`config.mk`:
```
export PLATFORM = ihp-sg13g2
export DESIGN_NAME = mem_arbiter_flat
export DESIGN_NICKNAME = d
export VERILOG_FILES = /design/src/rtl/mem_arbiter_if.sv /design/src/rtl/mem_arbiter.sv /design/src/flat_wrapper.sv
export SDC_FILE = /design/constraint.sdc
export NUM_CORES = 1
export LEC_CHECK = 0
export ABC_AREA = 1
export BUFFER_PORTS_ARGS = -buffer_cell sg13g2_buf_1
export CAP_MARGIN = 20
export CORE_ASPECT_RATIO = 0.8
export CORE_MARGIN = 22
export CORE_UTILIZATION = 50
export CTS_BUF_LIST = sg13g2_buf_16
export DETAILED_ROUTE_END_ITERATION = 8
export PLACE_DENSITY = 0.88
export SLEW_MARGIN = 30
export SYNTH_ARGS = -nofsm -noshare
export SYNTH_HDL_FRONTEND = slang
export SYNTH_SLANG_ARGS = --single-unit
```
`constraint.sdc`:
```
create_clock -name CLK -period 1.5 [get_ports CLK]
set_input_delay 0.3 -clock CLK [delete_from_list [all_inputs] [get_ports CLK]]
set_output_delay 0.3 -clock CLK [all_outputs]
set_load 0.005 [all_outputs]
```
`src/rtl/mem_arbiter_if.sv`:
```
// Bundle of the icache, dcache and RAM-port signals seen by mem_arbiter.
// The slave modport is the arbiter's view; the master modport is the view of
// the surrounding caches and RAM that drive the requests and the RAM response.
interface mem_arbiter_if #(
    parameter int WORD_W       = 32,
    parameter int BLOCK_ADDR_W = 29
);
    // icache block-fetch interface
    logic                    imem_REN;
    logic [BLOCK_ADDR_W-1:0] imem_block_addr;
    logic                    imem_hit;
    logic [2*WORD_W-1:0]     imem_load;

    // dcache block interface
    logic                    dmem_REN;
    logic                    dmem_WEN;
    logic [BLOCK_ADDR_W-1:0] dmem_block_addr;
    logic [2*WORD_W-1:0]     dmem_store;
    logic                    dmem_hit;
    logic [2*WORD_W-1:0]     dmem_load;

    // single word-granularity RAM port
    logic                    ram_REN;
    logic                    ram_WEN;
    logic [31:0]             ram_addr;
    logic [WORD_W-1:0]       ram_store;
    logic [WORD_W-1:0]       ram_load;
    logic                    ram_ready;

    modport slave (
        input  imem_REN, imem_block_addr,
        output imem_hit, imem_load,
        input  dmem_REN, dmem_WEN, dmem_block_addr, dmem_store,
        output dmem_hit, dmem_load,
        output ram_REN, ram_WEN, ram_addr, ram_store,
        input  ram_load, ram_ready
    );

    modport master (
        output imem_REN, imem_block_addr,
        input  imem_hit, imem_load,
        output dmem_REN, dmem_WEN, dmem_block_addr, dmem_store,
        input  dmem_hit, dmem_load,
        input  ram_REN, ram_WEN, ram_addr, ram_store,
        output ram_load, ram_ready
    );
endinterface

```
`src/rtl/mem_arbiter.sv`:
```
// Arbitrates the single RAM word port between icache and dcache block fetches.
// dcache has priority, but after STARVE_LIMIT consecutive dcache grants with
// the icache waiting, the icache is granted. Each 2-word block is moved as two
// RAM word accesses; the completed block is returned with a one-cycle hit.
module mem_arbiter #(
    parameter int         WORD_W       = 32,
    parameter int         BLOCK_ADDR_W = 29,
    parameter logic [3:0] STARVE_LIMIT = 4'd4
) (
    input  logic         CLK,
    input  logic         RST,
    output logic         DUT_error,
    mem_arbiter_if.slave bus
);

    typedef enum logic [2:0] {
        IDLE = 3'd0,
        I_W0 = 3'd1,
        I_W1 = 3'd2,
        D_W0 = 3'd3,
        D_W1 = 3'd4
    } state_t;

    state_t                  r_state;
    logic [BLOCK_ADDR_W-1:0] r_addr;
    logic                    r_write;
    logic [WORD_W-1:0]       r_word0;
    logic [3:0]              r_starve_cnt;
    logic                    r_error;

    state_t                  w_state_nxt;
    logic [BLOCK_ADDR_W-1:0] w_addr_nxt;
    logic                    w_write_nxt;
    logic [WORD_W-1:0]       w_word0_nxt;
    logic [3:0]              w_starve_nxt;
    logic                    w_error_nxt;
    logic                    w_ram_ren;
    logic                    w_ram_wen;
    logic                    w_sel;
    logic                    w_ihit;
    logic                    w_dhit;
    logic                    w_dreq;
    logic                    w_istarved;

    assign w_dreq     = bus.dmem_REN | bus.dmem_WEN;
    assign w_istarved = bus.imem_REN && (r_starve_cnt == STARVE_LIMIT);

    // State and datapath registers with synchronous reset.
    always_ff @(posedge CLK) begin
        if (RST) begin
            r_state      <= IDLE;
            r_addr       <= {BLOCK_ADDR_W{1'b0}};
            r_write      <= 1'b0;
            r_word0      <= {WORD_W{1'b0}};
            r_starve_cnt <= 4'd0;
            r_error      <= 1'b0;
        end else begin
            r_state      <= w_state_nxt;
            r_addr       <= w_addr_nxt;
            r_write      <= w_write_nxt;
            r_word0      <= w_word0_nxt;
            r_starve_cnt <= w_starve_nxt;
            r_error      <= w_error_nxt;
        end
    end

    // Arbitration, word sequencing and RAM/hit strobes.
    always_comb begin
        w_state_nxt  = r_state;
        w_addr_nxt   = r_addr;
        w_write_nxt  = r_write;
        w_word0_nxt  = r_word0;
        w_starve_nxt = r_starve_cnt;
        w_error_nxt  = 1'b0;
        w_ram_ren    = 1'b0;
        w_ram_wen    = 1'b0;
        w_sel        = 1'b0;
        w_ihit       = 1'b0;
        w_dhit       = 1'b0;
        case (r_state)
            IDLE: begin
                if (w_dreq && !w_istarved) begin
                    w_state_nxt  = D_W0;
                    w_addr_nxt   = bus.dmem_block_addr;
                    // REN+WEN together is a protocol error; it is served as a write
                    w_write_nxt  = bus.dmem_WEN;
                    w_error_nxt  = bus.dmem_REN & bus.dmem_WEN;
                    w_starve_nxt = bus.imem_REN ? (r_starve_cnt + 4'd1) : 4'd0;
                end else if (bus.imem_REN) begin
                    w_state_nxt  = I_W0;
                    w_addr_nxt   = bus.imem_block_addr;
                    w_write_nxt  = 1'b0;
                    w_starve_nxt = 4'd0;
                end else begin
                    w_state_nxt  = IDLE;
                end
            end
            I_W0: begin
                w_ram_ren = 1'b1;
                if (bus.ram_ready) begin
                    w_word0_nxt = bus.ram_load;
                    // a dropped request finishes this word and then gives up
                    w_state_nxt = bus.imem_REN ? I_W1 : IDLE;
                end else begin
                    w_state_nxt = I_W0;
                end
            end
            I_W1: begin
                w_ram_ren = 1'b1;
                w_sel     = 1'b1;
                if (bus.ram_ready) begin
                    w_ihit      = bus.imem_REN;
                    w_state_nxt = IDLE;
                end else begin
                    w_state_nxt = I_W1;
                end
            end
            D_W0: begin
                w_ram_ren = ~r_write;
                w_ram_wen = r_write;
                if (bus.ram_ready) begin
                    if (!r_write) begin
                        w_word0_nxt = bus.ram_load;
                    end else begin
                        w_word0_nxt = r_word0;
                    end
                    // writes always complete both words
                    w_state_nxt = (r_write || bus.dmem_REN) ? D_W1 : IDLE;
                end else begin
                    w_state_nxt = D_W0;
                end
            end
            D_W1: begin
                w_ram_ren = ~r_write;
                w_ram_wen = r_write;
                w_sel     = 1'b1;
                if (bus.ram_ready) begin
                    w_dhit      = r_write ? bus.dmem_WEN : bus.dmem_REN;
                    w_state_nxt = IDLE;
                end else begin
                    w_state_nxt = D_W1;
                end
            end
            default: begin
                w_state_nxt = IDLE;
            end
        endcase
    end

    assign DUT_error     = r_error;
    assign bus.ram_REN   = w_ram_ren;
    assign bus.ram_WEN   = w_ram_wen;
    assign bus.ram_addr  = (w_ram_ren | w_ram_wen) ? 32'({r_addr, w_sel, 2'b00}) : 32'd0;
    assign bus.ram_store = w_ram_wen ? (w_sel ? bus.dmem_store[2*WORD_W-1:WORD_W]
                                              : bus.dmem_store[WORD_W-1:0])
                                     : {WORD_W{1'b0}};
    assign bus.imem_hit  = w_ihit;
    assign bus.dmem_hit  = w_dhit;
    assign bus.imem_load = w_ihit ? {bus.ram_load, r_word0} : {(2*WORD_W){1'b0}};
    assign bus.dmem_load = w_dhit ? {bus.ram_load, r_word0} : {(2*WORD_W){1'b0}};

endmodule

```
`src/flat_wrapper.sv`:
```
// flat-port wrapper written by rule: the top's interface ports become plain ports
module mem_arbiter_flat 
#(
    parameter int         WORD_W       = 32,
    parameter int         BLOCK_ADDR_W = 29,
    parameter logic [3:0] STARVE_LIMIT = 4'd4
)
  (CLK, RST, DUT_error, bus_imem_REN, bus_imem_block_addr, bus_imem_hit, bus_imem_load, bus_dmem_REN, bus_dmem_WEN, bus_dmem_block_addr, bus_dmem_store, bus_dmem_hit, bus_dmem_load, bus_ram_REN, bus_ram_WEN, bus_ram_addr, bus_ram_store, bus_ram_load, bus_ram_ready);
  mem_arbiter_if #(.WORD_W(WORD_W), .BLOCK_ADDR_W(BLOCK_ADDR_W)) bus_i ();
  input  logic CLK;
  input  logic RST;
  output logic DUT_error;
  input wire logic [$bits(bus_i.imem_REN)-1:0] bus_imem_REN;
  input wire logic [$bits(bus_i.imem_block_addr)-1:0] bus_imem_block_addr;
  output wire logic [$bits(bus_i.imem_hit)-1:0] bus_imem_hit;
  output wire logic [$bits(bus_i.imem_load)-1:0] bus_imem_load;
  input wire logic [$bits(bus_i.dmem_REN)-1:0] bus_dmem_REN;
  input wire logic [$bits(bus_i.dmem_WEN)-1:0] bus_dmem_WEN;
  input wire logic [$bits(bus_i.dmem_block_addr)-1:0] bus_dmem_block_addr;
  input wire logic [$bits(bus_i.dmem_store)-1:0] bus_dmem_store;
  output wire logic [$bits(bus_i.dmem_hit)-1:0] bus_dmem_hit;
  output wire logic [$bits(bus_i.dmem_load)-1:0] bus_dmem_load;
  output wire logic [$bits(bus_i.ram_REN)-1:0] bus_ram_REN;
  output wire logic [$bits(bus_i.ram_WEN)-1:0] bus_ram_WEN;
  output wire logic [$bits(bus_i.ram_addr)-1:0] bus_ram_addr;
  output wire logic [$bits(bus_i.ram_store)-1:0] bus_ram_store;
  input wire logic [$bits(bus_i.ram_load)-1:0] bus_ram_load;
  input wire logic [$bits(bus_i.ram_ready)-1:0] bus_ram_ready;
  assign bus_i.imem_REN = bus_imem_REN;
  assign bus_i.imem_block_addr = bus_imem_block_addr;
  assign bus_imem_hit = bus_i.imem_hit;
  assign bus_imem_load = bus_i.imem_load;
  assign bus_i.dmem_REN = bus_dmem_REN;
  assign bus_i.dmem_WEN = bus_dmem_WEN;
  assign bus_i.dmem_block_addr = bus_dmem_block_addr;
  assign bus_i.dmem_store = bus_dmem_store;
  assign bus_dmem_hit = bus_i.dmem_hit;
  assign bus_dmem_load = bus_i.dmem_load;
  assign bus_ram_REN = bus_i.ram_REN;
  assign bus_ram_WEN = bus_i.ram_WEN;
  assign bus_ram_addr = bus_i.ram_addr;
  assign bus_ram_store = bus_i.ram_store;
  assign bus_i.ram_load = bus_ram_load;
  assign bus_i.ram_ready = bus_ram_ready;
  mem_arbiter #(.WORD_W(WORD_W), .BLOCK_ADDR_W(BLOCK_ADDR_W), .STARVE_LIMIT(STARVE_LIMIT)) u_core (.CLK(CLK), .RST(RST), .DUT_error(DUT_error), .bus(bus_i));
endmodule
```
==> results.sh, run 1 <==
export IMPL_status="finished, violations left"
export IMPL_violations="max-fanout violations, negative setup slack"
export IMPL_hp_class="input port to register"
export IMPL_fin_crit_sh_pct=101.7
export IMPL_coreArea_mm2=0.01875
export IMPL_rr_worst_depth=16
export IMPL_cp_max_fo=7
export IMPL_route_detailed_wl_per_inst_um=24.59
export IMPL_cts_buffers=17
export IMPL_p_switching_mw=1.384
export IMPL_grt_start_max_net_pins=17
export IMPL_reg2reg_slack_ns=0.13
export IMPL_skew_ns=0.004555
export IMPL_die_x_um=199.5
export IMPL_die_h_um=168.4
export IMPL_synth_area_leaders="dfrbpq_1 (35%), a21oi_1 (9.4%), nor2_1 (8.2%)"
export IMPL_power_density_mw_per_mm2=435.6
export IMPL_critPathRequiredTime_ns=1.20
export IMPL_p_leak_nw=373.6
export IMPL_setup_viol=2
export IMPL_grt_antenna_before_repair=0
export IMPL_combPwrFrac_pct=18.7
export IMPL_hold_start="bus_dmem_REN"
export IMPL_power_frac_seq_pct=44.8
export IMPL_p_int_mw=4.980
export IMPL_ctsRootBufferMaster="buf_16"
export IMPL_path_buf_inv=4
export IMPL_drv_fanout=1
export IMPL_cts_sinks=70
export IMPL_initial_core_util_pct=51.57
export IMPL_critical_path_top_delay_family="buffers and inverters"
export IMPL_syn_area_per_cell_um2=12.20
export IMPL_drt_metal2_wl_mm=17.44
export IMPL_syn_inst=793
export IMPL_clkPwrFrac_pct=36.5
export IMPL_slew_headroom_pct=88.78
export IMPL_place_ws_ns=0.06411
export IMPL_cts_max_path_buffers=2
export IMPL_timing_fmax_mhz=655.3
export IMPL_core_rowCount=32
export IMPL_htreeDepth=4
export IMPL_swShare_pct=21.74
export IMPL_synth_top_area_cell="dfrbpq_1"
export IMPL_mappedNetlistArea_mm2=0.009671
export IMPL_wl_metal4_mm=1.818
export IMPL_hold_path_end="u_core.DUT_error$_SDFF_PP0_"
export IMPL_cts_tree="built"
export IMPL_synth_top_area_share_pct=35.46
export IMPL_slowest_stage="dfrbpq_2"
export IMPL_area_delta_synth_final_pct=51.07
export IMPL_finalNetCount=1474
export IMPL_routed_wirelength_mm=32.51
export IMPL_drv_slew=0
export IMPL_netlist_top_cells_count="inv_1 (133), nor2_1 (109), a21oi_1 (100), dfrbpq_1 (70), nand2_1 (68)"
export IMPL_yosys_cell_count_top_type="inv_1"
export IMPL_drt_iter0_drc=393
export IMPL_worst_pin_slew_ns=0.2814
export IMPL_start_kind="register"
export IMPL_grt_overflow_total=0
export IMPL_slowest_delay_ns=0.19
export IMPL_rsz0062_at_grt="true"
export IMPL_design_area_mm2=0.01461
export IMPL_clk_pin_slew_ns=0.02
export IMPL_ios=357
export IMPL_n_antenna_cell=0
export IMPL_path_cells="nor2_2, nand2_2, buf_2, nand2_1, nand2_2, inv_4, buf_2, o21ai_1, a21oi_1, buf_1"
export IMPL_nWellTaps=0
export IMPL_track_usage_pct=11.84
export IMPL_yosys_most_used_dff="dfrbpq_1"
export IMPL_dp_hpwl_mm=25.78
export IMPL_setup_ws_ns=-0.02600
export IMPL_grt_pass1_vias=6384
export IMPL_yosysSeqAreaShare_pct=35.46
export IMPL_vias=6761
export IMPL_route_metal3_wl_mm=13.24
export IMPL_min_path_cells=3
export IMPL_peakVddDrop_mv=6.980
export IMPL_end_kind="output pin"
export IMPL_crit_type="register to output pin"
export IMPL_arrival_ns=1.23
export IMPL_worstSetupStartpoint="u_core.r_state[0]$_SDFF_PP0_"
export IMPL_clk_latency_ns=0.21
export IMPL_rr_endpoint="u_core.r_state[2]$_SDFF_PP0_"
export IMPL_grt_pass1_wl_mm=45.35
export IMPL_placed_area_mm2=0.01282
export IMPL_yosys_warnings=1
export IMPL_routed_via_density=5.114
export IMPL_synth_seq_cells=70
export IMPL_globalplace_congestion=0.6216
export IMPL_portBuffers=354
export IMPL_drtAntennaViolNets=0
export IMPL_hold_viol=0
export IMPL_die_area_mm2=0.03359
export IMPL_layout_drive_gt1_share_pct=18.61
export IMPL_drt_pass1_iter_count=5
export IMPL_fin_crit_ns=1.526
export IMPL_yosysUniqueCellTypes=28
export IMPL_drv_cap=0
export IMPL_drc=0
export IMPL_rr_startpoint="u_core.r_state[0]$_SDFF_PP0_"
repair_timing:
action / in CTS / in global routing
endpoints found under the setup margin: 82 / 189
hold buffers: 0 / 0
gates resized for setup: 26 / 127
setup buffers: 23 / 16
pin swaps: 1 / 4
cell type report:
type	instances	area [um^2]
Sequential cell	70	3435
Fill cell	821	4144
Multi-Input combinational cell	520	4603
Clock buffer	17	771.1
Timing Repair Buffer	490	4402
Tie cell	72	522.5
Clock inverter	10	54.43
Inverter	143	821.9
worst max path at each step:
stage | to | slack (ns) | depth (start not counted)
global placement | bus_dmem_load[39] | 0.1 | 9
CTS | bus_dmem_load[1] | -0.009 | 9
finish | bus_ram_store[0] | -0.03 | 10
detailed placement | bus_dmem_load[44] | 0.06 | 9
global route | bus_ram_store[0] | -0.13 | 10
floorplan | bus_dmem_load[13] | 0.37 | 6
per-stage QoR:
step / power [mW] / utilization (%) / TNS, ns / hold slack, ns / cells
after global placement: 3.872 / 68.38 / 0 / 0.3079 / 1262
final: 6.364 / 77.90 / -0.04146 / 0.2828 / 1322
after detailed placement: 3.905 / 68.38 / 0 / 0.3139 / 1262
after floorplan: 3.566 / - / 0 / 0.2825 / 863
after CTS: 6.260 / 74.43 / -0.04301 / 0.2617 / 1312
after global routing: 6.612 / 77.90 / -4.151 / 0.2833 / 1322
kinds of logic (layout without fill, tap and decap cells):
| group | after synthesis | count (layout) | share of synthesized area (%) |
|---|---|---|---|
| XOR/XNOR | 1 | 1 | 0.1501 |
| AO/OA/AOI/OAI | 167 | 167 | 15.68 |
| other | 2 | 72 | 0.1501 |
| AND/OR/NAND/NOR | 352 | 352 | 31.24 |
| flip-flops | 70 | 70 | 35.46 |
| buffers and inverters | 201 | 660 | 17.32 |
per-layer routing:
layer   part of all wire (%)  vias to the layer above  track usage (%)
Metal3                    41                      306            17.36
Metal2                    54                     3000            31.50
Metal5                 0.031                        -                0
Metal1                     -                     3453                -
Metal4                   5.6                        2          0.05294
tightest hold or removal path, cell delays in order:
cell	delay [ns]
buf_1	0.07
nand3_1	0.05
nor2_1	0.04
power by group through the flow:
stage,clock network [mW],registers [mW],logic (mW)
floorplan,0,2.86,0.709
global placement,0,2.86,1.01
detailed placement,0,2.87,1.04
CTS,2.34,2.85,1.07
global route,2.42,2.86,1.33
finish,2.32,2.85,1.19
layout by cell type (no fill, tap or decap):
cell,Yosys,layout
buf_16,2,25
inv_8,1,1
inv_1,133,143
dfrbpq_2,0,3
nand4_1,2,2
nor2_1,109,99
nor3_1,1,1
buf_2,14,89
buf_1,11,362
inv_2,6,5
nor2_2,60,70
tiehi,1,70
a21oi_1,100,98
nand2_1,68,67
dfrbpq_1,70,67
nand2b_1,3,3
xor2_1,1,1
buf_8,12,17
nor2b_1,58,58
nand3_1,35,35
nand2b_2,1,1
nand2_2,13,14
nor2b_2,1,1
nand3b_1,1,1
inv_4,3,4
tielo,1,2
o21ai_1,66,66
buf_4,19,14
a22oi_1,1,1
a21oi_2,0,2
state kept, by name (all words and copies together) (netlist names):
| name | flops |
|---|---|
| u_core.r_addr | 29 |
| u_core.r_word0 | 32 |
| u_core.r_starve_cnt | 4 |
| u_core.DUT_error | 1 |
| u_core.r_write | 1 |
| u_core.r_state | 3 |
No activity file was read; power rests on OpenSTA's default activity.
==> inputs of run 2 (changes only) <==
CORE_UTILIZATION = 42   (was 50)
PLACE_DENSITY = 0.79   (was 0.88)
clock period = 1.3 ns   (was 1.5 ns; I/O delays follow)
==> results.sh, run 2 (same netlist as run 1, synthesis figures left out) <==
export IMPL_worst_pin_slew_ns=0.1686
export IMPL_route_metal3_wl_mm=13.86
export IMPL_grt_start_max_net_pins=17
export IMPL_cts_sinks=70
export IMPL_register_area_mm2=0.003436
export IMPL_swShare_pct=22.31
export IMPL_portBuffers=354
export IMPL_initial_core_util_pct=43.14
export IMPL_vias=6867
export IMPL_track_usage_pct=11.13
export IMPL_coreArea_mm2=0.02242
export IMPL_die_h_um=179.7
export IMPL_hold_viol=0
export IMPL_rsz0062_at_grt="true"
export IMPL_rr_endpoint="u_core.r_state[1]$_SDFF_PP0_"
export IMPL_n_fill_cell=986
export IMPL_drt_iter0_drc=460
export IMPL_drt_pass1_iter_count=4
export IMPL_p_leak_nw=526.4
export IMPL_reg2reg_slack_ns=0.10
export IMPL_ios=357
export IMPL_route_detailed_wl_per_inst_um=25.36
export IMPL_grt_pass1_vias=6783
export IMPL_p_int_mw=6.136
export IMPL_final_cells=1359
export IMPL_clk_latency_ns=0.21
export IMPL_final_common_cell="buf_1"
export IMPL_area_delta_synth_final_pct=72.20
export IMPL_crit_type="register to output pin"
export IMPL_routed_wirelength_mm=34.46
export IMPL_combPwrFrac_pct=24.2
export IMPL_crit_cells=10
export IMPL_drv_slew=0
export IMPL_drv_cap=0
export IMPL_ctsRootBufferMaster="buf_16"
export IMPL_die_x_um=213.7
export IMPL_dp_cells=1274
export IMPL_top_register="u_core.r_word0"
export IMPL_die_area_mm2=0.03840
export IMPL_timing_fmax_mhz=666.4
export IMPL_power_frac_seq_pct=41.7
export IMPL_hp_class="input port to register"
export IMPL_violations="max-fanout violations, negative setup slack"
export IMPL_drt_metal2_wl_mm=19.37
export IMPL_p_switching_mw=1.762
export IMPL_cpMostUsedCell="buf_8"
export IMPL_drv_fanout=1
export IMPL_n_antenna_cell=0
export IMPL_rr_startpoint="u_core.r_state[1]$_SDFF_PP0_"
export IMPL_setup_viol=188
export IMPL_dp_hpwl_mm=25.74
export IMPL_critical_path_top_delay_family="buffers and inverters"
export IMPL_grt_pass1_wl_mm=48.59
export IMPL_clkPwrFrac_pct=34.1
export IMPL_arrival_ns=1.24
export IMPL_setup_ws_ns=-0.2006
export IMPL_worstSetupStartpoint="u_core.r_state[1]$_SDFF_PP0_"
export IMPL_cp_max_fo=7
export IMPL_grt_antenna_before_repair=0
export IMPL_place_ws_ns=0.001722
export IMPL_finalNetCount=1511
export IMPL_peakVddDrop_mv=10.74
export IMPL_slowest_stage="dfrbpq_2"
export IMPL_rr_worst_depth=13
export IMPL_grt_overflow_total=0
export IMPL_routed_via_density=5.053
export IMPL_reg_top3="u_core.r_word0 (32), u_core.r_addr (29), u_core.r_starve_cnt (4)"
export IMPL_path_cells="inv_2, nor2_2, nand2b_2, nand2_2, inv_4, buf_8, buf_8, o21ai_1, a21oi_1, buf_2"
export IMPL_path_buf_inv=5
export IMPL_clk_pin_slew_ns=0.02
export IMPL_htreeDepth=4
export IMPL_power_density_mw_per_mm2=474.4
export IMPL_skew_ns=0.004980
export IMPL_critPathCapture="bus_ram_store[17]"
export IMPL_slew_headroom_pct=93.28
export IMPL_status="finished, violations left"
export IMPL_cts_buffers=17
export IMPL_fin_crit_ns=1.501
export IMPL_final_cell_mix="buf_1 (239), buf_2 (211), nor2_2 (159)"
export IMPL_cts_tree="built"
export IMPL_start_kind="register"
export IMPL_core_rowCount=35
export IMPL_cts_max_path_buffers=2
export IMPL_largest_reg_flops=32
export IMPL_power_mw=7.899
export IMPL_critPathRequiredTime_ns=1.04
export IMPL_fin_crit_sh_pct=115.4
export IMPL_nWellTaps=0
export IMPL_drtAntennaViolNets=0
export IMPL_setup_tns_ns=-20.86
export IMPL_wl_metal4_mm=1.214
export IMPL_globalplace_congestion=0.6193
export IMPL_layout_drive_gt1_share_pct=37.67
export IMPL_multi_input_area_mm2=0.004995
export IMPL_drc=0
export IMPL_slowest_delay_ns=0.20
export IMPL_end_kind="output pin"
run 2: cell count changes in the layout (fill, tap and decap cells not counted), moves of 3 or more:
cell	before	now
nor2b_2	1	5
nor2_1	99	10
nor2_2	70	159
nand2_1	67	64
buf_16	25	48
nand2_2	14	17
nor2b_1	58	54
a21oi_2	2	10
buf_1	362	239
buf_2	89	211
buf_8	17	36
buf_4	14	10
a21oi_1	98	90
run 2: metrics by stage:
stage	utilization [%]	hold slack [ns]	cell area, um^2
5_1_grt	74.29	0.2540	16650
4_1_cts	70.61	0.2429	15830
3_5_place_dp	58.84	0.3110	13190
2_1_floorplan	-	0.2825	10180
6_report	74.29	0.2684	16650
3_3_place_gp	58.84	0.3009	13190
run 2: cell type report:
| type | count | area share, % |
|---|---|---|
| clock buffer | 17 | 4.631 |
| clock inverter | 10 | 0.3269 |
| inverter | 143 | 4.947 |
| multi-input combinational | 520 | 30.00 |
| sequential | 70 | 20.64 |
| tie | 72 | 3.138 |
| timing repair buffer | 527 | 36.33 |
run 2: layer usage:
layer	vias to the layer above	track usage (%)	part of all wire, %
Metal1	3535	-	-
Metal2	3118	29.80	56
Metal3	210	16.27	40
Metal4	4	0.1788	3.5
Metal5	-	0	0.070
run 2: worst register-to-register path, stage by stage (launching register included):
cell and delay (ns):
dfrbpq_2 0.20, inv_2 0.03, nor2_2 0.10, buf_1 0.09
buf_1 0.06, buf_1 0.06, buf_1 0.07, buf_1 0.06
buf_1 0.06, buf_1 0.07, buf_1 0.06, buf_1 0.06
a22oi_1 0.08, a21oi_1 0.09
run 2: how the worst min path moves through the flow:
| stage | to | depth (start not counted) | slack [ns] | start |
|---|---|---|---|---|
| final | u_core.r_word0[26]$_SDFFE_PP0P_ | 3 | 0.27 | bus_ram_load[26] |
| after global routing | u_core.r_word0[14]$_SDFFE_PP0P_ | 3 | 0.25 | bus_ram_load[14] |
| after CTS | u_core.r_word0[26]$_SDFFE_PP0P_ | 3 | 0.24 | bus_ram_load[26] |
| after detailed placement | u_core.r_word0[17]$_SDFFE_PP0P_ | 2 | 0.31 | u_core.r_word0[17]$_SDFFE_PP0P_ |
| after global placement | u_core.r_word0[17]$_SDFFE_PP0P_ | 2 | 0.30 | u_core.r_word0[17]$_SDFFE_PP0P_ |
| after floorplan | u_core.r_word0[0]$_SDFFE_PP0P_ | 2 | 0.28 | u_core.r_word0[0]$_SDFFE_PP0P_ |
run 2: power groups by stage:
stage | clock network [mW] | registers (mW) | logic (mW)
after floorplan | 0 | 3.30 | 0.818
after global placement | 0 | 3.30 | 1.27
after detailed placement | 0 | 3.31 | 1.29
after CTS | 2.73 | 3.29 | 1.66
after global routing | 2.80 | 3.30 | 2.09
final | 2.70 | 3.29 | 1.91
run 2: timing repair:
item                                    in CTS  in global routing
setup buffers                               60                 28
endpoints found under the setup margin     190                229
hold buffers                                 0                  0
gates resized for setup                    309                136
pin swaps                                    3                 19
